## src/rtl/bitwise_seq_if.sv

```systemverilog
// Handshake/data bundle for bitwise_seq: start request, operand fields and result flags.
// master drives the request side, slave (the execution unit) drives the result side.
interface bitwise_seq_if #(
    parameter int WIDTH = 8,
    parameter int NREG  = 4
);
    localparam int AW = $clog2(NREG);

    logic             s;
    logic [3:0]       op;
    logic [AW-1:0]    rd;
    logic [AW-1:0]    rn;
    logic [AW-1:0]    rm;
    logic [WIDTH-1:0] in;
    logic [WIDTH-1:0] out;
    logic             z;
    logic             err;
    logic             done;

    modport master (
        output s, op, rd, rn, rm, in,
        input  out, z, err, done
    );

    modport slave (
        input  s, op, rd, rn, rm, in,
        output out, z, err, done
    );
endinterface

```

## src/rtl/bitwise_seq.sv

```systemverilog
// Multi-cycle bitwise execution unit (IDLE->RDA->RDB->EX->WB) over an internal register file.
// Define BITWISE_SEQ_ROL_EN to make op 0111 a rotate-left; otherwise it is illegal.
module bitwise_seq #(
    parameter int WIDTH = 8,
    parameter int NREG  = 4
) (
    input  logic             clk,
    input  logic             reset,
    bitwise_seq_if.slave     bus
);
    localparam int AW = $clog2(NREG);

    localparam logic [3:0] OP_LOAD = 4'b0000;
    localparam logic [3:0] OP_AND  = 4'b0001;
    localparam logic [3:0] OP_OR   = 4'b0010;
    localparam logic [3:0] OP_XOR  = 4'b0011;
    localparam logic [3:0] OP_NOT  = 4'b0100;
    localparam logic [3:0] OP_MOV  = 4'b0101;
    localparam logic [3:0] OP_READ = 4'b0110;
    localparam logic [3:0] OP_ROL  = 4'b0111;

    typedef enum logic [2:0] {
        S_IDLE,
        S_RDA,
        S_RDB,
        S_EX,
        S_WB
    } state_t;

    state_t           state_reg;
    logic [3:0]       op_reg;
    logic [AW-1:0]    rd_reg;
    logic [AW-1:0]    rn_reg;
    logic [AW-1:0]    rm_reg;
    logic [WIDTH-1:0] in_reg;
    logic [WIDTH-1:0] a_reg;
    logic [WIDTH-1:0] b_reg;
    logic [WIDTH-1:0] c_reg;
    logic             ill_reg;
    logic [WIDTH-1:0] out_reg;
    logic             z_reg;
    logic             err_reg;
    logic             done_reg;

    logic [WIDTH-1:0] rf [NREG];
    logic             wr_en;
    logic [WIDTH-1:0] alu_next;
    logic             ill_next;

    // Write happens only in WB for legal, register-writing ops.
    assign wr_en = (state_reg == S_WB) && !ill_reg && (op_reg != OP_READ);

    generate
        for (genvar gi = 0; gi < NREG; gi++) begin : g_rf
            logic [WIDTH-1:0] r_reg;
            always_ff @(posedge clk or negedge reset) begin
                if (!reset) begin
                    r_reg <= '0;
                end else if (wr_en && (rd_reg == AW'(gi))) begin
                    r_reg <= c_reg;
                end
            end
            assign rf[gi] = r_reg;
        end
    endgenerate

`ifdef BITWISE_SEQ_ROL_EN
    int unsigned              rol_amt;
    logic [2*WIDTH-1:0]       rol_dbl;
    logic [WIDTH-1:0]         rol_res;
    // Rotating the doubled word leaves the wrapped bits in the upper half.
    assign rol_amt = 32'(b_reg % WIDTH);
    assign rol_dbl = {a_reg, a_reg} << rol_amt;
    assign rol_res = rol_dbl[2*WIDTH-1:WIDTH];
`endif

    always_comb begin
        alu_next = '0;
        ill_next = 1'b0;
        case (op_reg)
            OP_LOAD: alu_next = in_reg;
            OP_AND:  alu_next = a_reg & b_reg;
            OP_OR:   alu_next = a_reg | b_reg;
            OP_XOR:  alu_next = a_reg ^ b_reg;
            OP_NOT:  alu_next = ~a_reg;
            OP_MOV:  alu_next = a_reg;
            OP_READ: alu_next = a_reg;
`ifdef BITWISE_SEQ_ROL_EN
            OP_ROL:  alu_next = rol_res;
`else
            OP_ROL:  ill_next = 1'b1;
`endif
            default: ill_next = 1'b1;
        endcase
    end

    always_ff @(posedge clk or negedge reset) begin
        if (!reset) begin
            state_reg <= S_IDLE;
            op_reg    <= '0;
            rd_reg    <= '0;
            rn_reg    <= '0;
            rm_reg    <= '0;
            in_reg    <= '0;
            a_reg     <= '0;
            b_reg     <= '0;
            c_reg     <= '0;
            ill_reg   <= 1'b0;
            out_reg   <= '0;
            z_reg     <= 1'b1;
            err_reg   <= 1'b0;
            done_reg  <= 1'b1;
        end else begin
            case (state_reg)
                S_IDLE: begin
                    if (bus.s) begin
                        op_reg    <= bus.op;
                        rd_reg    <= bus.rd;
                        rn_reg    <= bus.rn;
                        rm_reg    <= bus.rm;
                        in_reg    <= bus.in;
                        done_reg  <= 1'b0;
                        state_reg <= S_RDA;
                    end
                end
                S_RDA: begin
                    a_reg     <= rf[rn_reg];
                    state_reg <= S_RDB;
                end
                S_RDB: begin
                    b_reg     <= rf[rm_reg];
                    state_reg <= S_EX;
                end
                S_EX: begin
                    c_reg     <= alu_next;
                    ill_reg   <= ill_next;
                    state_reg <= S_WB;
                end
                S_WB: begin
                    // Illegal ops leave out/z untouched and only raise err.
                    if (!ill_reg) begin
                        out_reg <= c_reg;
                        z_reg   <= (c_reg == '0);
                    end
                    err_reg   <= ill_reg;
                    done_reg  <= 1'b1;
                    state_reg <= S_IDLE;
                end
                default: begin
                    done_reg  <= 1'b1;
                    state_reg <= S_IDLE;
                end
            endcase
        end
    end

    assign bus.out  = out_reg;
    assign bus.z    = z_reg;
    assign bus.err  = err_reg;
    assign bus.done = done_reg;
endmodule
```

## src/flat_wrapper.sv

```systemverilog
// flat-port wrapper written by rule: the top's interface ports become plain ports
module bitwise_seq_flat 
#(
    parameter int WIDTH = 8,
    parameter int NREG  = 4
)
  (clk, reset, bus_s, bus_op, bus_rd, bus_rn, bus_rm, bus_in, bus_out, bus_z, bus_err, bus_done);
  bitwise_seq_if #(.WIDTH(WIDTH), .NREG(NREG)) bus_i ();
  input  logic clk;
  input  logic reset;
  input wire logic [$bits(bus_i.s)-1:0] bus_s;
  input wire logic [$bits(bus_i.op)-1:0] bus_op;
  input wire logic [$bits(bus_i.rd)-1:0] bus_rd;
  input wire logic [$bits(bus_i.rn)-1:0] bus_rn;
  input wire logic [$bits(bus_i.rm)-1:0] bus_rm;
  input wire logic [$bits(bus_i.in)-1:0] bus_in;
  output wire logic [$bits(bus_i.out)-1:0] bus_out;
  output wire logic [$bits(bus_i.z)-1:0] bus_z;
  output wire logic [$bits(bus_i.err)-1:0] bus_err;
  output wire logic [$bits(bus_i.done)-1:0] bus_done;
  assign bus_i.s = bus_s;
  assign bus_i.op = bus_op;
  assign bus_i.rd = bus_rd;
  assign bus_i.rn = bus_rn;
  assign bus_i.rm = bus_rm;
  assign bus_i.in = bus_in;
  assign bus_out = bus_i.out;
  assign bus_z = bus_i.z;
  assign bus_err = bus_i.err;
  assign bus_done = bus_i.done;
  bitwise_seq #(.WIDTH(WIDTH), .NREG(NREG)) u_core (.clk(clk), .reset(reset), .bus(bus_i));
endmodule
```

## config.mk

```make
export PLATFORM = ihp-sg13g2
export DESIGN_NAME = bitwise_seq_flat
export DESIGN_NICKNAME = d
export VERILOG_FILES = /design/src/rtl/bitwise_seq_if.sv /design/src/rtl/bitwise_seq.sv /design/src/flat_wrapper.sv
export SDC_FILE = /design/constraint.sdc
export NUM_CORES = 1
export LEC_CHECK = 0
export ABC_AREA = 0
export BUFFER_PORTS_ARGS = -buffer_cell sg13g2_buf_2
export CORE_ASPECT_RATIO = 0.5
export CORE_MARGIN = 25
export CORE_UTILIZATION = 60
export DETAILED_ROUTE_END_ITERATION = 10
export PLACE_DENSITY = 0.81
export SLEW_MARGIN = 20
export SYNTH_ARGS = -nofsm -noshare
export SYNTH_HDL_FRONTEND = slang
export SYNTH_SLANG_ARGS = --single-unit
```

## constraint.sdc

```tcl
create_clock -name clk -period 2.4 [get_ports clk]
set_input_delay 0 -clock clk [delete_from_list [all_inputs] [get_ports clk]]
set_output_delay 0 -clock clk [all_outputs]
set_load 0.01 [all_outputs]
```

## ihp-sg13g2_excerpts/config.mk

```make
# From ihp-sg13g2/config.mk (excerpt)
# The design's config.mk overrides what is set with ?=.
export DONT_USE_CELLS += \
sg13g2_lgcp_1 \
sg13g2_sighold \
sg13g2_slgcp_1 \
sg13g2_dfrbp_2
export MIN_ROUTING_LAYER    ?= Metal2
export MAX_ROUTING_LAYER    ?= Metal5
```

## ihp-sg13g2_excerpts/tech.lef

```lef
# From ihp-sg13g2/lef/sg13g2_tech.lef (excerpt)
LAYER Metal1
  TYPE ROUTING ;
  DIRECTION HORIZONTAL ;
  PITCH 0.42 ;
  WIDTH 0.16 ;
END Metal1
LAYER Metal2
  TYPE ROUTING ;
  DIRECTION VERTICAL ;
  PITCH 0.48 ;
  WIDTH 0.20 ;
END Metal2
LAYER Metal3
  TYPE ROUTING ;
  DIRECTION HORIZONTAL ;
  PITCH 0.42 ;
  WIDTH 0.20 ;
END Metal3
LAYER Metal4
  TYPE ROUTING ;
  DIRECTION VERTICAL ;
  PITCH 0.48 ;
  WIDTH 0.20 ;
END Metal4
LAYER Metal5
  TYPE ROUTING ;
  DIRECTION HORIZONTAL ;
  PITCH 0.42 ;
  WIDTH 0.20 ;
END Metal5
# From ihp-sg13g2/lef/sg13g2_stdcell.lef (excerpt)
SITE CoreSite
  CLASS CORE ;
  SIZE 0.48 BY 3.78 ;
END CoreSite
```

## ihp-sg13g2_excerpts/setRC.tcl

```tcl
# From ihp-sg13g2/setRC.tcl (excerpt)
# Resistance in kohm and capacitance in pF, per um of wire. Final timing uses extracted values instead.
set_layer_rc -layer Metal2 -resistance 2.53519E-03 -capacitance 1.69121E-04
set_layer_rc -layer Metal3 -resistance 1.54329E-03 -capacitance 1.82832E-04
set_layer_rc -layer Metal4 -resistance 6.31424E-04 -capacitance 1.66454E-04
set_layer_rc -layer Metal5 -resistance 6.84051E-04 -capacitance 8.57431E-05
set_wire_rc -signal -resistance 2.07259E-03 -capacitance 1.73072E-04
set_wire_rc -clock -resistance 2.48603E-03 -capacitance 1.44812E-04
```

## ihp-sg13g2_excerpts/cells.lib

```liberty
/* Excerpt of the cell library that the flow read, with its values unchanged. Cells: for some kinds
   of gate, the type with the most total area after synthesis (run 1). It also covers part of the
   worst setup path after synthesis (run 1). Some of that path's arcs have their delay table, with
   only the index points near the path's slews and loads. Of an arc's conditions, only those that
   set its delay on the path are kept. Everything else is left out. */
/* ihp-sg13g2/lib/sg13g2_stdcell_typ_1p20V_25C.lib */
library (sg13g2_stdcell_typ_1p20V_25C) {
  delay_model : table_lookup;
  capacitive_load_unit (1,pf);
  leakage_power_unit : "1pW";
  time_unit : "1ns";
  voltage_unit : "1V";
  input_threshold_pct_fall : 50;
  input_threshold_pct_rise : 50;
  nom_temperature : 25;
  nom_voltage : 1.2;
  output_threshold_pct_fall : 50;
  output_threshold_pct_rise : 50;
  slew_lower_threshold_pct_fall : 20;
  slew_lower_threshold_pct_rise : 20;
  slew_upper_threshold_pct_fall : 80;
  slew_upper_threshold_pct_rise : 80;
  operating_conditions (sg13g2_stdcell_typ_1p20V_25C) {
    process : 1;
    temperature : 25;
    voltage : 1.2;
  }
  lu_table_template (TIMING_DELAY_7x7ds1) {
    variable_1 : input_net_transition;
    variable_2 : total_output_net_capacitance;
  }
  cell (sg13g2_and2_1) {
    area : 9.072;
    pin (X) {
      direction : "output";
      function : "(A*B)";
      timing () {
        related_pin : "A";
        timing_sense : positive_unate;
        timing_type : combinational;
        cell_rise (TIMING_DELAY_7x7ds1) {
          index_1 ("0.0966, 0.174");
          index_2 ("0.001, 0.0234, 0.039");
          values ( \
            "0.0984872, 0.168245, 0.211872", \
            "0.119611, 0.190195, 0.234048" \
          );
        }
      }
    }
    pin (A) {
      direction : "input";
      capacitance : 0.00254256;
      rise_capacitance : 0.00254437;
      fall_capacitance : 0.00254074;
    }
    pin (B) {
      direction : "input";
      capacitance : 0.00253612;
      rise_capacitance : 0.0025895;
      fall_capacitance : 0.00248274;
    }
  }
  cell (sg13g2_and3_1) {
    area : 12.7008;
    pin (X) {
      direction : "output";
      function : "(A*B*C)";
      timing () {
        related_pin : "C";
        timing_sense : positive_unate;
        timing_type : combinational;
        cell_rise (TIMING_DELAY_7x7ds1) {
          index_1 ("0.0186, 0.0966");
          index_2 ("0.001, 0.0234");
          values ( \
            "0.102966, 0.178324", \
            "0.132, 0.208011" \
          );
        }
      }
    }
    pin (A) {
      direction : "input";
      capacitance : 0.00253572;
      rise_capacitance : 0.0025286;
      fall_capacitance : 0.00254283;
    }
    pin (B) {
      direction : "input";
      capacitance : 0.00251441;
      rise_capacitance : 0.00255653;
      fall_capacitance : 0.00247229;
    }
    pin (C) {
      direction : "input";
      capacitance : 0.00252248;
      rise_capacitance : 0.00257661;
      fall_capacitance : 0.00246835;
    }
  }
  cell (sg13g2_buf_1) {
    area : 7.2576;
    cell_leakage_power : 110.317;
    pin (X) {
      direction : "output";
      function : "A";
    }
    pin (A) {
      direction : "input";
      capacitance : 0.00226339;
      rise_capacitance : 0.00229273;
      fall_capacitance : 0.00223405;
    }
  }
  cell (sg13g2_buf_4) {
    area : 14.5152;
    pin (X) {
      direction : "output";
      function : "A";
      timing () {
        related_pin : "A";
        timing_sense : positive_unate;
        timing_type : combinational;
        cell_fall (TIMING_DELAY_7x7ds1) {
          index_1 ("0.0186, 0.0966, 0.174");
          index_2 ("0.001, 0.0936, 0.156");
          values ( \
            "0.0624446, 0.126646, 0.162059", \
            "0.0998451, 0.165055, 0.200625", \
            "0.124525, 0.191821, 0.227359" \
          );
        }
      }
    }
    pin (A) {
      direction : "input";
      capacitance : 0.00370215;
      rise_capacitance : 0.0038592;
      fall_capacitance : 0.00354511;
    }
  }
  cell (sg13g2_dfrbpq_1) {
    area : 48.9888;
    cell_leakage_power : 510.516;
    pin (Q) {
      direction : "output";
      function : "IQ";
      timing () {
        related_pin : "CLK";
        timing_sense : non_unate;
        timing_type : rising_edge;
        cell_fall (TIMING_DELAY_7x7ds1) {
          index_1 ("0.0186, 0.0966");
          index_2 ("0.001, 0.0234");
          values ( \
            "0.154285, 0.209118", \
            "0.191894, 0.246853" \
          );
        }
      }
    }
    pin (CLK) {
      direction : "input";
      capacitance : 0.00276968;
      rise_capacitance : 0.00296935;
      fall_capacitance : 0.00253673;
    }
    pin (D) {
      direction : "input";
      capacitance : 0.00141962;
      rise_capacitance : 0.00140953;
      fall_capacitance : 0.00142972;
    }
    pin (RESET_B) {
      direction : "input";
      capacitance : 0.00508666;
      rise_capacitance : 0.00509659;
      fall_capacitance : 0.00507838;
    }
    ff (IQ,IQN) {
      clear : "RESET_B'";
      clocked_on : "CLK";
      next_state : "D";
    }
  }
  cell (sg13g2_mux2_1) {
    area : 18.144;
    cell_leakage_power : 246.339;
    pin (X) {
      direction : "output";
      function : "(!S*A0)+(S*A1)";
      timing () {
        related_pin : "S";
        timing_sense : negative_unate;
        timing_type : combinational;
        when : "(A0 * !A1)";
        cell_fall (TIMING_DELAY_7x7ds1) {
          index_1 ("0.0186, 0.0966, 0.174");
          index_2 ("0.001, 0.0234");
          values ( \
            "0.138607, 0.204684", \
            "0.171992, 0.237997", \
            "0.193266, 0.259153" \
          );
        }
      }
    }
    pin (A0) {
      direction : "input";
      capacitance : 0.00278055;
      rise_capacitance : 0.00282301;
      fall_capacitance : 0.00273808;
    }
    pin (A1) {
      direction : "input";
      capacitance : 0.00288461;
      rise_capacitance : 0.0029269;
      fall_capacitance : 0.00284232;
    }
    pin (S) {
      direction : "input";
      capacitance : 0.00505031;
      rise_capacitance : 0.00509659;
      fall_capacitance : 0.00500403;
    }
  }
  cell (sg13g2_nor2b_1) {
    area : 9.072;
    cell_leakage_power : 130.258;
    pin (Y) {
      direction : "output";
      function : "!(A+!B_N)";
    }
    pin (A) {
      direction : "input";
      capacitance : 0.00292348;
      rise_capacitance : 0.00299738;
      fall_capacitance : 0.00284958;
    }
    pin (B_N) {
      direction : "input";
      capacitance : 0.00226593;
      rise_capacitance : 0.00229613;
      fall_capacitance : 0.00223574;
    }
  }
  cell (sg13g2_nor4_2) {
    area : 21.7728;
    pin (Y) {
      direction : "output";
      function : "!(A+B+C+D)";
      timing () {
        related_pin : "A";
        timing_sense : negative_unate;
        timing_type : combinational;
        cell_rise (TIMING_DELAY_7x7ds1) {
          index_1 ("0.0186, 0.0966");
          index_2 ("0.001, 0.0468, 0.078");
          values ( \
            "0.111204, 0.386114, 0.570494", \
            "0.13666, 0.41212, 0.597162" \
          );
        }
      }
    }
    pin (A) {
      direction : "input";
      capacitance : 0.00575888;
      rise_capacitance : 0.00569235;
      fall_capacitance : 0.0058254;
    }
    pin (B) {
      direction : "input";
      capacitance : 0.00571716;
      rise_capacitance : 0.00569981;
      fall_capacitance : 0.0057345;
    }
    pin (C) {
      direction : "input";
      capacitance : 0.00567206;
      rise_capacitance : 0.00570015;
      fall_capacitance : 0.00564397;
    }
    pin (D) {
      direction : "input";
      capacitance : 0.00553397;
      rise_capacitance : 0.00571868;
      fall_capacitance : 0.00534926;
    }
  }
  cell (sg13g2_o21ai_1) {
    area : 9.072;
    cell_leakage_power : 126.64;
    pin (Y) {
      direction : "output";
      function : "!((A1+A2)*B1)";
    }
    pin (A1) {
      direction : "input";
      capacitance : 0.00337155;
      rise_capacitance : 0.00346418;
      fall_capacitance : 0.00327892;
    }
    pin (A2) {
      direction : "input";
      capacitance : 0.0033406;
      rise_capacitance : 0.00352754;
      fall_capacitance : 0.00315366;
    }
    pin (B1) {
      direction : "input";
      capacitance : 0.00320963;
      rise_capacitance : 0.00329962;
      fall_capacitance : 0.00311964;
    }
  }
}
```

# Word-level counts from Yosys, hierarchy flattened
# Index checks and enable logic that the tools add are counted.
# op_classes
bitwise_logic,8
mul,0
n_addsub,0
reduce_logical,17
eq_ne,15
div_mod_pow,0
magnitude_cmp,2
mux,12
shifts,0
# op_table
cell,count
$pmux 8 s6,1
$bmux 8 s2,2
$mux 8,4
$eq 4x3->1 const B,3
$pmux 3 s4,1
$and 8x8->8,1
$eq 4x2->1 const B,2
$logic_not 8->1,1
$not 8->8,1
$or 8x8->8,1
$xor 8x8->8,1
$reduce_or 7->1,1
$eq 3x2->1 const B,2
$ge 3x3->1 const B,2
$logic_and 1x1->1,6
$not 2->3,2
$reduce_and 2->1,3
$eq 2x2->1 const B,2
$eq 4x1->1 const B,1
$logic_not 4->1,1
$ne 4x3->1 const B,1
$eq 3x1->1 const B,1
$eq 3x3->1 const B,1
$logic_not 3->1,1
10 further kinds,12
# totals
inputBits,21
rom_bits,0
latchBits,0
memories,0
register_bits,89
mem_bits_rw,0
elab_cells,72
out_inout_bits,11

# Depth between registers and ports, before layout
# Gate-level depths: netlist (run 1).
# depth
word_depth,4
depth_mapped,7
mapped_depth_nobuf,5

# Worst setup path after synthesis (run 1)
# Ideal clock, no wire load.
# synth_path
kind,register -> register
startpoint,reg u_core.state_reg[1]
endpoint,reg u_core.g_rf[3].r_reg[2]
path_buffers,2
slack_ns,1.374
path_stages_with_launch,7
t_required_ns,2.278
period_less_slack_ns,1.026
setup_ns,0.122
t_arrival_ns,0.904
path_cell_list,dfrbpq_1 buf_4 nor4_2 and2_1 and3_1 buf_4 mux2_1
# synth_between
elab_chain_len,4
# synth_rtl
item,line_no,source
"start, declared",bitwise_seq.sv:30,state_t state_reg;
"start signal, assigned",bitwise_seq.sv:99,state_reg <= S_IDLE;
"start signal, assigned",bitwise_seq.sv:123,state_reg <= S_RDA;
"start signal, assigned",bitwise_seq.sv:128,state_reg <= S_RDB;
$eq 3x3->1,bitwise_seq.sv:51,assign wr_en = (state_reg == S_WB) && !ill_reg && (op_reg != OP_READ);
$logic_and 1x1->1 (2 in a row),bitwise_seq.sv:51,
$logic_and 1x1->1,bitwise_seq.sv:59,end else if (wr_en && (rd_reg == AW'(gi))) begin
"end signal, assigned",bitwise_seq.sv:60,r_reg <= c_reg;
"end, declared",bitwise_seq.sv:55,logic [WIDTH-1:0] r_reg;
# Every way passes these cells.
# A chain may end at the register's enable or synchronous reset.

# Final worst setup path (run 1)
# layout_path
startpoint,reg u_core.state_reg[2]
endpoint,reg u_core.g_rf[1].r_reg[4]
# layout_between
elab_chain_len,4
# layout_rtl
item,line_no
$eq 3x3->1,bitwise_seq.sv:51
$logic_and 1x1->1 (2 in a row),bitwise_seq.sv:51
$logic_and 1x1->1,bitwise_seq.sv:59
"end signal, assigned",bitwise_seq.sv:60
"end, declared",bitwise_seq.sv:55
# Every way passes these cells.

# Use of the excerpt's cells after synthesis (run 1)
# synth_cell_usage
cell,count,area_um2
dfrbpq_1,89,4360.0
mux2_1,75,1360.8
o21ai_1,25,226.8
nor2b_1,22,199.6
buf_1,21,152.4
buf_4,6,87.1
and2_1,3,27.2
nor4_2,1,21.8
and3_1,1,12.7
types not in the excerpt (17),109,1462.1
all cells,352,7910.5

# Cell delays on the worst setup path before layout (run 1)
# Ideal clock, no wire load.
# synth_launch
kind,register -> register
launch_clock_arrival_ns,0.0000
# synth_path_arcs
cell,pins,edges,input_slew_ns,fanout,load_cap_pF,cell_delay_ns,t_out_ns
dfrbpq_1,CLK -> Q,rise -> fall,0.0000,1,0.0036,0.1515,0.1515
buf_4,A -> X,fall -> fall,0.0218,8,0.0254,0.0809,0.2324
nor4_2,A -> Y,fall -> rise,0.0342,2,0.0048,0.1394,0.3718
and2_1,A -> X,rise -> rise,0.1054,4,0.0117,0.1342,0.5060
and3_1,C -> X,rise -> rise,0.0619,1,0.0039,0.1288,0.6348
buf_4,A -> X,rise -> rise,0.0363,8,0.0408,0.1129,0.7477
mux2_1,S -> X,rise -> fall,0.0574,1,0.0014,0.1565,0.9042
# synth_capture
t_arrival_ns,0.9042
t_required_ns,2.2780
slack_ns,1.3738

==> results.md, run 1 <==
- The flow ran to the end, but the final reports show violations.
- The final reports fail on fanout limit.
- The initial antenna violation count is 0.
- Counting flops and latches in the post-synthesis netlist gives 89.
- The register with the most flip-flops in the layout has 32 of them.
- The slowest stage of the critical path belongs to the cell sg13g2_nand3b_1.
- The final weighted congestion in routability-driven placement is 0.4765.
- In the final design database the tool counted 438 nets.
- The count of antenna-violating nets left after detailed routing is 0.
- The via total after detailed routing is 2993.
- For this design the static power due to leakage is 308.8 nW.
- The detailed-placement wirelength estimate is 10.05 mm.
- The repair_antennas step left the layout with diodes totalling 0.
- The area of all placed cells without fillers is 9214 µm².
- The number of placement rows is 21.
- The routed design could run at a clock period as short as 1.514 ns.
- The clock insertion delay at the later pin of the skew report is 0.30 ns.
- The first global-routing pass estimated 21.94 mm of wire.
- The ratio of total power to cell area is 693.6 nW/µm².
- The critical path buffer and inverter count is 1.
- By startpoint and endpoint, the worst setup path is classified as flip-flop to flip-flop.
- The initial cell density of the core is 61.61%.
- The setup TNS is 0 ns.
- Entering global routing, the biggest net connects 17 pins.
- The number of clock buffers added by TritonCTS is 17.
- The ratio of cells with drive above 1 in the final layout is 11.85%.
- The top-level port count is 32.
- The largest fanout of any net on the critical path is 8.
- The number of well-tap cells placed is 0.
- The H-tree was split into 4 levels.
- The number of buffers added on ports is 31.
- The sequential share of the synthesized area is 55.12%.
- The die extent in x is 212.4 µm.
- The worst hold path begins at bus_rd[0].
- The number of inserted filler cells in the final layout is 493.
- The power dissipated by switching net loads is 1.509 mW.
- The number of global-route vias before repair came to 3151.
- After detailed routing, the average wire length per cell comes to 32.78 µm.
- The number of max-fanout violations in the final report is 1.
- The transition time of the tightest slew-check pin is 0.4415 ns.
- The overall global routing resource usage is 6.913%.
- After the first detailed-routing iteration, the DRC count stood at 124.
- In this run, the combinational gates consume 25.3% of the power.
- The share of power burned in registers is 51.7%.
- VDD sags by at most 6.086 mV.
- The average size of a mapped cell is 22.47 µm².
- After clock tree synthesis, the clock-pin slew on the worst setup and hold paths is 0.03 ns.
- In this run the cell area of the synthesized design comes to 7911 µm².
- The main combinational cell family by area after synthesis is multiplexers.
- Measured against its own limit, the worst slew margin works out to 82.39%.
- The area after detailed placement is 8099 µm².
- The post-synthesis instance total is 352.
- After global routing the overflow that remains totals 0.
- The overall die area is 27860 µm².
- The max-cap violation count is 0.
- The stage delay of the slowest cell on the critical path is 0.39 ns.
- The data required time at the worst endpoint is 2.58 ns.
- The number of max-slew violations in the final report is 0.
- The highest clock rate is 0.6604 GHz.
- In the final routing, the length of wire on Metal2 measures 6.303 mm.
- The clock sink total is 89.
- The internal power of the cells totals 4.881 mW.
- The number of nets handed over by synthesis was 373.
- In this run the critical register-to-register path is launched from u_core.state_reg[2].
- The type of destination of the critical path is a flip-flop.
- Dividing the detail-routed via count by the number of cells gives 7.092.
- Setup repair after global routing left no endpoint under its margin.
- The switching part of the total is 23.62%.
- The relative area change from synthesis to final layout is 16.47%.
- The path class of the tightest hold or removal check is input pin to flip-flop.
- The commonest non-fill, non-tap cell in the layout is sg13g2_dfrbpq_1.
- At the worst endpoint, the arrival time is 1.69 ns.
- The detailed-routed wire length on Metal3 is 7.059 mm.
- The area fraction in and, or, nand and nor cells after synthesis is 7.959%.
- In this run the worst setup path begins at u_core.state_reg[2].
- The design draws 6.390 mW.
- The xor/xnor share of the synthesized area is 1.284%.
- The clock passes through at most 2 buffers.
- Setup violations remaining at the end of the flow were counted as 0.
- The final critical path takes up 63.09% of the cycle.
- For this run, the number of Yosys warnings is 1.
- In this run the vertical extent of the chip is 131.2 µm.
- The clock tree from TritonCTS is built.
- The number of different library cells used by synthesis comes to 26.
- The tree is rooted in a sg13g2_buf_8.
- The total length of routed Metal4 wires is 431 µm.
- The number of optimization iterations in the first detailed-route pass is 4.
- After synthesis, the share of cell area in mux cells is 24.91%.
- Traced cell by cell, the critical path runs through inv_1 > nor4_2 > and2_1 > nand3b_1 > mux2_1.
- Leaving out fill and tap cells, the most frequent cells in the layout are sg13g2_dfrbpq_1 (89), sg13g2_mux2_1 (75), sg13g2_buf_2 (31).
- On the critical path the largest part of the delay comes from simple AND/OR/NAND/NOR gates.
- After detailed routing, the number of remaining DRC violations is 0.
- The synthesized-area fraction occupied by ao, oa, aoi and oai cells is 5.937%.
- The clock network is responsible for 23.0% of the overall power.
- The number of endpoints with negative hold slack in the final report is 0.
- The wire length reported by the detailed router is 13.84 mm.
- Between clock sinks in the finished design, the worst skew comes to 0.01073 ns.
- The core region is 12840 µm².
- The element type at the critical path start is a flip-flop.
==> what timing repair did <==
action	in CTS	in global routing
hold endpoints to repair	21	0
hold buffers	20	0
resized for setup	0	0
setup buffers	0	0
==> cell type report <==
type | instances | area [µm²] | area share [%]
Clock buffer | 17 | 749.3 | 8.133
Multi-Input combinational cell | 215 | 3172 | 34.42
Inverter | 14 | 76.20 | 0.8271
Timing Repair Buffer | 80 | 818.3 | 8.881
Clock inverter | 7 | 38.10 | 0.4135
Sequential cell | 89 | 4360 | 47.32
==> worst paths after layout <==
path,to,slack [ns],cells past startpoint
max in group asynchronous,u_core.bus.z,1.33,5
max reg2reg,u_core.g_rf[1].r_reg[4],0.89,5
max,u_core.g_rf[1].r_reg[4],0.89,5
min in group asynchronous,u_core.bus.err,0.30,2
min,u_core.rd_reg[0],0.26,3
min reg2reg,u_core.bus.done,0.30,1
==> stage by stage <==
step / cells / util (%) / setup WS [ns] / hold WS (ns)
2_1_floorplan: 352 / - / 1.374 / 0.09701
3_3_place_gp: 378 / 63.08 / 1.017 / 0.1883
3_5_place_dp: 378 / 63.08 / 0.9224 / 0.1927
4_1_cts: 422 / 71.75 / 0.9119 / 0.2439
5_1_grt: 422 / 71.75 / 0.7743 / 0.2401
6_report: 422 / 71.75 / 0.8858 / 0.2637
==> layer usage <==
metal,share of wire (%),global-route usage (%),vias up
Metal5,0.30,0,-
Metal4,3.1,0,6
Metal3,51,12.37,85
Metal2,46,15.58,1447
Metal1,-,-,1455
==> cells in the mapped netlist <==
cell              n  share of area [%]
sg13g2_nor3_2     1               0.21
sg13g2_a21oi_1    3               0.34
sg13g2_xor2_1     7                1.3
sg13g2_o21ai_1   25                2.9
sg13g2_a22oi_1    8                1.1
sg13g2_buf_4      6                1.1
sg13g2_dfrbpq_1  89                 55
sg13g2_nand4_1    1               0.14
sg13g2_inv_1     14               0.96
sg13g2_a221oi_1   1               0.18
sg13g2_nand2b_1   1               0.11
sg13g2_and3_1     1               0.16
sg13g2_nor4_2     1               0.28
sg13g2_a21o_1     9                1.4
sg13g2_nor2b_1   22                2.5
sg13g2_nand3b_1   3               0.48
sg13g2_mux4_1    16                7.7
sg13g2_nor4_1     2               0.28
sg13g2_buf_1     21                1.9
sg13g2_nor2_1    11                1.0
sg13g2_and2_1     3               0.34
sg13g2_nand3_1    4               0.46
sg13g2_nor3_1     2               0.23
sg13g2_mux2_1    75                 17
sg13g2_nand2_1   19                1.7
sg13g2_buf_2      7               0.80
==> logic make-up after synthesis <==
family	count (synthesis)
muxes	91
DFF	89
and+or+nand+nor	71
buffers and inverters	48
AOI/OAI and AO/OA	46
xor gates and xnor gates	7
==> power groups by stage <==
stage	Sequential, mW	Clock [mW]	Combinational, mW
6_report	3.30	1.47	1.62
3_5_place_dp	3.30	0	1.57
2_1_floorplan	3.09	0	1.39
5_1_grt	3.38	1.55	1.74
4_1_cts	3.30	1.48	1.60
3_3_place_gp	3.28	0	1.52
==> worst reg2reg max path: stages, from the launching register on <==
cell and delay [ns]:
sg13g2_dfrbpq_1 0.20, sg13g2_inv_1 0.08, sg13g2_nor4_2 0.31, sg13g2_and2_1 0.20
sg13g2_nand3b_1 0.39, sg13g2_mux2_1 0.23
(Power assumes the default switching activity.)
==> inputs of run 2 (changes only) <==
--- a/config.mk
+++ b/config.mk
@@ -5,13 +5,13 @@
 export SDC_FILE = /design/constraint.sdc
 export NUM_CORES = 1
 export LEC_CHECK = 0
-export ABC_AREA = 0
+export ABC_AREA = 1
 export BUFFER_PORTS_ARGS = -buffer_cell sg13g2_buf_2
 export CORE_ASPECT_RATIO = 0.5
 export CORE_MARGIN = 25
-export CORE_UTILIZATION = 60
+export CORE_UTILIZATION = 54
 export DETAILED_ROUTE_END_ITERATION = 10
-export PLACE_DENSITY = 0.81
+export PLACE_DENSITY = 0.77
 export SLEW_MARGIN = 20
 export SYNTH_ARGS = -nofsm -noshare
 export SYNTH_HDL_FRONTEND = slang
==> constraint.sdc (replaced) <==
create_clock -name clk -period 1.35 [get_ports clk]
set_input_delay 0 -clock clk [delete_from_list [all_inputs] [get_ports clk]]
set_output_delay 0 -clock clk [all_outputs]
set_load 0.01 [all_outputs]
==> run 2 against run 1 <==
Net effect:
- the flow still finishes with violations (fanout limit)
- first-iteration DRC count rose to 2.6 times the previous value
- combinational power is 67% higher
- routed wire length increased by 19%
- clock power grew 77%
- core utilization fell by 3.2 points
- non-clock buffer count rose by 37
- cell area up 9.0%
- sequential share of layout area down 3.9 points
- synthesized cell count grew 70%
- global-route usage rose by 0.29 points
- critical endpoint is now u_core.bus.out[0]
- largest cell class unchanged
==> results.md, run 2 <==
- The number of clock buffers inserted by TritonCTS was 17 (unchanged).
- From synthesis to final layout, the design area changed by 19.28%.
- The commonest cells after synthesis are sg13g2_nand2_1 (155), sg13g2_dfrbpq_1 (89), sg13g2_nand3_1 (69), sg13g2_inv_1 (67), sg13g2_o21ai_1 (57).
- The post-cts resize count is 0 (unchanged).
- The initial cell density of the core is 57.48% (-4.1 points).
- The end point of the most critical hold path is u_core.op_reg[1].
- By instance count, the leading cell after synthesis is sg13g2_nand2_1.
- The final weighted congestion in routability-driven placement is 0.4747 (-0.38%).
- The checks that failed: fanout limit.
- The final-report setup violation count came to 0 (unchanged).
- The worst register-to-register path ends at u_core.bus.out[0].
- The total number of yosys warnings is 1 (unchanged).
- The worst setup path is launched from a flip-flop.
- The final critical-path share of the clock period is 93.93% (+31 points).
- The ratio of cells with drive above 1 in the final layout came to 9.001% (-2.8 points).
- For this run, the leading register cell type out of synthesis is sg13g2_dfrbpq_1.
- The number of placement rows is 22 (+4.8%).
- The max-cap violation count came to 0 (unchanged).
- The type of destination of the critical path is a flip-flop.
- The distinct cell type count after synthesis was 22 (-15%).
- The clock-pin slew on the worst setup and hold paths is 0.03 ns (about the same).
- The ratio of total power to cell area is 1072 nW/µm² (+55%).
- The number of max-fanout violations in the final report is 1 (unchanged).
- The total standard cell area after synthesis was 8421 µm² (+6.4%).
- The die extent in x is 226.6 µm (+6.7%).
- The count of antenna-violating nets left after detailed routing was 0 (unchanged).
- The number of max-slew violations in the final report is 0 (unchanged).
- The overall die area is 31340 µm² (+12%).
- The final design utilization was 68.57% (-3.2 points).
- The min-delay analysis places its worst path in the category input pin to flip-flop.
- The startpoint of the most critical hold path is bus_op[1].
- The clock tree from TritonCTS is built.
- The total overflow reported by the global router is 0 (unchanged).
- The flop and latch count out of synthesis is 89 (unchanged).
- The height of the chip is 138.3 µm (+5.4%).
- The core footprint is 14650 µm² (+14%).
- The number of nets in the layout was 727 (+66%).
- sg13g2_dfrbpq_1 takes more of the synthesized area than any other cell.
- The master cell of the clock root buffer is sg13g2_buf_8.
- The commonest non-fill, non-tap cell in the layout is sg13g2_nand2_1.
- The wire length of the first global-routing pass is 26.06 mm (+19%).
- The number of optimization iterations in the first detailed-route pass was 5 (+1).
- The net count after synthesis is 619 (+66%).
- The wire length reported by the detailed router came to 16.50 mm (+19%).
- The peak supply drop is 18.91 mV (+210%).
- The average size of a mapped cell came to 14.08 µm² (-37%).
- The run finished, with violations left.
- The time the final worst path needs with I/O delays and setup is 1.268 ns (-0.2462 ns).
- The clock sink total is 89 (unchanged).
- The number of cell instances on the worst register-to-register path is 5 (unchanged).
- The data required time at the worst endpoint was 1.51 ns (-1.07 ns).
- The highest clock rate was 0.7886 GHz (+19%).
- The H-tree depth is 4 (unchanged).
- The leakage dissipation is 354.1 nW (+15%).
- The pin count of the biggest net entering global routing was 17 (unchanged).
- In the post-synthesis netlist, the biggest area contributors are sg13g2_dfrbpq_1 (52%), sg13g2_nand2_1 (13%), sg13g2_nand3_1 (7.4%), sg13g2_o21ai_1 (6.1%), sg13g2_a21oi_1 (5.5%).
- The top-level port count is 32 (unchanged).
- The number of well-tap cells placed is 0 (unchanged).
- The overall global routing resource usage is 7.200% (+0.29 points).
- The number of buffers added on ports is 31 (unchanged).
- The number of flip-flops in the largest register is 32 (unchanged).
- The initial antenna violation count is 0 (unchanged).
- The detailed router's first-iteration violation count is 318 (+160%).
- The transition time of the tightest slew-check pin came to 0.2262 ns (-0.2153 ns).
- The critical path data arrival time is 1.43 ns (-0.26 ns).
- The number of antenna cells inserted is 0 (unchanged).
- The register-to-register path setup slack was 0.08 ns (-0.80 ns).
- The via total after detailed routing is 4287 (+43%).
- In this run the critical register-to-register path is launched from u_core.state_reg[2].
- The clock insertion delay at the later pin of the skew report came to 0.30 ns (about the same).
- The worst setup path is of the flip-flop to flip-flop kind.
- The library cells used most frequently in the layout, excluding fill and tap cells, are sg13g2_nand2_1 (155), sg13g2_dfrbpq_1 (89), sg13g2_inv_1 (74).
- The share of Yosys cell area claimed by the top area cell type is 51.78% (-3.3 points).
- The residual DRC count was 0 (unchanged).
- The number of endpoints with negative hold slack in the final report is 0 (unchanged).
- The worst relative slew slack was 90.98% (+8.6 points).
- The largest fanout of any net on the critical path is 8 (unchanged).
- The detailed-placement wirelength estimate is 12.58 mm (+25%).
- The clock tree skew after final layout is 0.004851 ns (-0.005881 ns).
- The sequential share of the synthesized area is 51.78% (-3.3 points).
- The number of global-route vias before repair is 4108 (+30%).
- The number of stages on the worst hold path is 4 (+1).
- The routed length per placed instance is 23.21 µm (-29%).
- The overall power after layout is 10.77 mW (+68%).
- The vias per cell is 6.030 (-15%).
- The post-synthesis instance total was 598 (+70%).
- The buffer depth of the longest clock path is 2 (unchanged).
[run 2: timing repair]
action                                 4_1_cts  5_1_grt
setup buffers                                0        4
endpoints found under the hold margin       20        0
hold buffers                                20        0
setup endpoints to repair                    0        9
[run 2: area by class of cell]
cell class | instances | area, µm²
fill | 705 | 4605
sequential | 89 | 4360
multi-input combinational | 413 | 3413
timing repair buffer | 117 | 1112
clock buffer | 17 | 749.3
inverter | 68 | 372.0
clock inverter | 7 | 38.10
[run 2: critical path, stage by stage, from the launching register on]
cell and delay [ns]:
sg13g2_dfrbpq_1 0.26, sg13g2_nand3_1 0.24, sg13g2_buf_1 0.18, sg13g2_buf_1 0.16, sg13g2_buf_1 0.16, sg13g2_o21ai_1 0.12
[run 2: per-stage QoR]
stage / std cells / cell area (µm²) / setup TNS [ns] / hold slack, ns / worst slack, ns
2_1_floorplan: 598 / 8421 / 0 / 0.09701 / 0.3614
3_3_place_gp: 663 / 8885 / 0 / 0.1751 / 0.1318
3_5_place_dp: 663 / 8885 / 0 / 0.1792 / 0.07833
4_1_cts: 707 / 9999 / 0 / 0.2223 / 0.05648
5_1_grt: 711 / 10040 / -0.01039 / 0.2311 / -0.008147
6_report: 711 / 10040 / 0 / 0.2469 / 0.08192
[run 2: how the worst max path moves through the flow]
stage | start | endpoint | cells after the start
final | u_core.state_reg[2] | u_core.bus.out[0] | 5
after global routing | u_core.state_reg[2] | u_core.c_reg[6] | 7
after detailed placement | u_core.state_reg[2] | u_core.c_reg[6] | 7
after global placement | u_core.state_reg[2] | u_core.c_reg[1] | 7
after floorplan | u_core.state_reg[1] | u_core.g_rf[3].r_reg[0] | 8
after CTS | u_core.state_reg[2] | u_core.c_reg[3] | 7
[run 2: layer usage]
metal | wire length [µm] | vias up | global-route usage [%]
Metal5 | 0 | - | 0
Metal4 | 870 | 0 | 0
Metal3 | 7841 | 162 | 12.62
Metal2 | 7790 | 1911 | 16.56
Metal1 | - | 2214 | -
[run 2: power breakdown]
group / internal, mW / switching (mW)
Clock: 1.79 / 0.817
Combinational: 0.973 / 1.73
Sequential: 4.97 / 0.498
Total: 7.73 / 3.04
[run 2: kinds of logic (layout without fill, tap and decap cells)]
group,count (synthesis),count (layout),synth area share (%)
simple gates,302,302,28.40
flops,89,89,51.78
buf+inv,96,209,7.692
compound gates,110,110,11.92
mux,1,1,0.2155
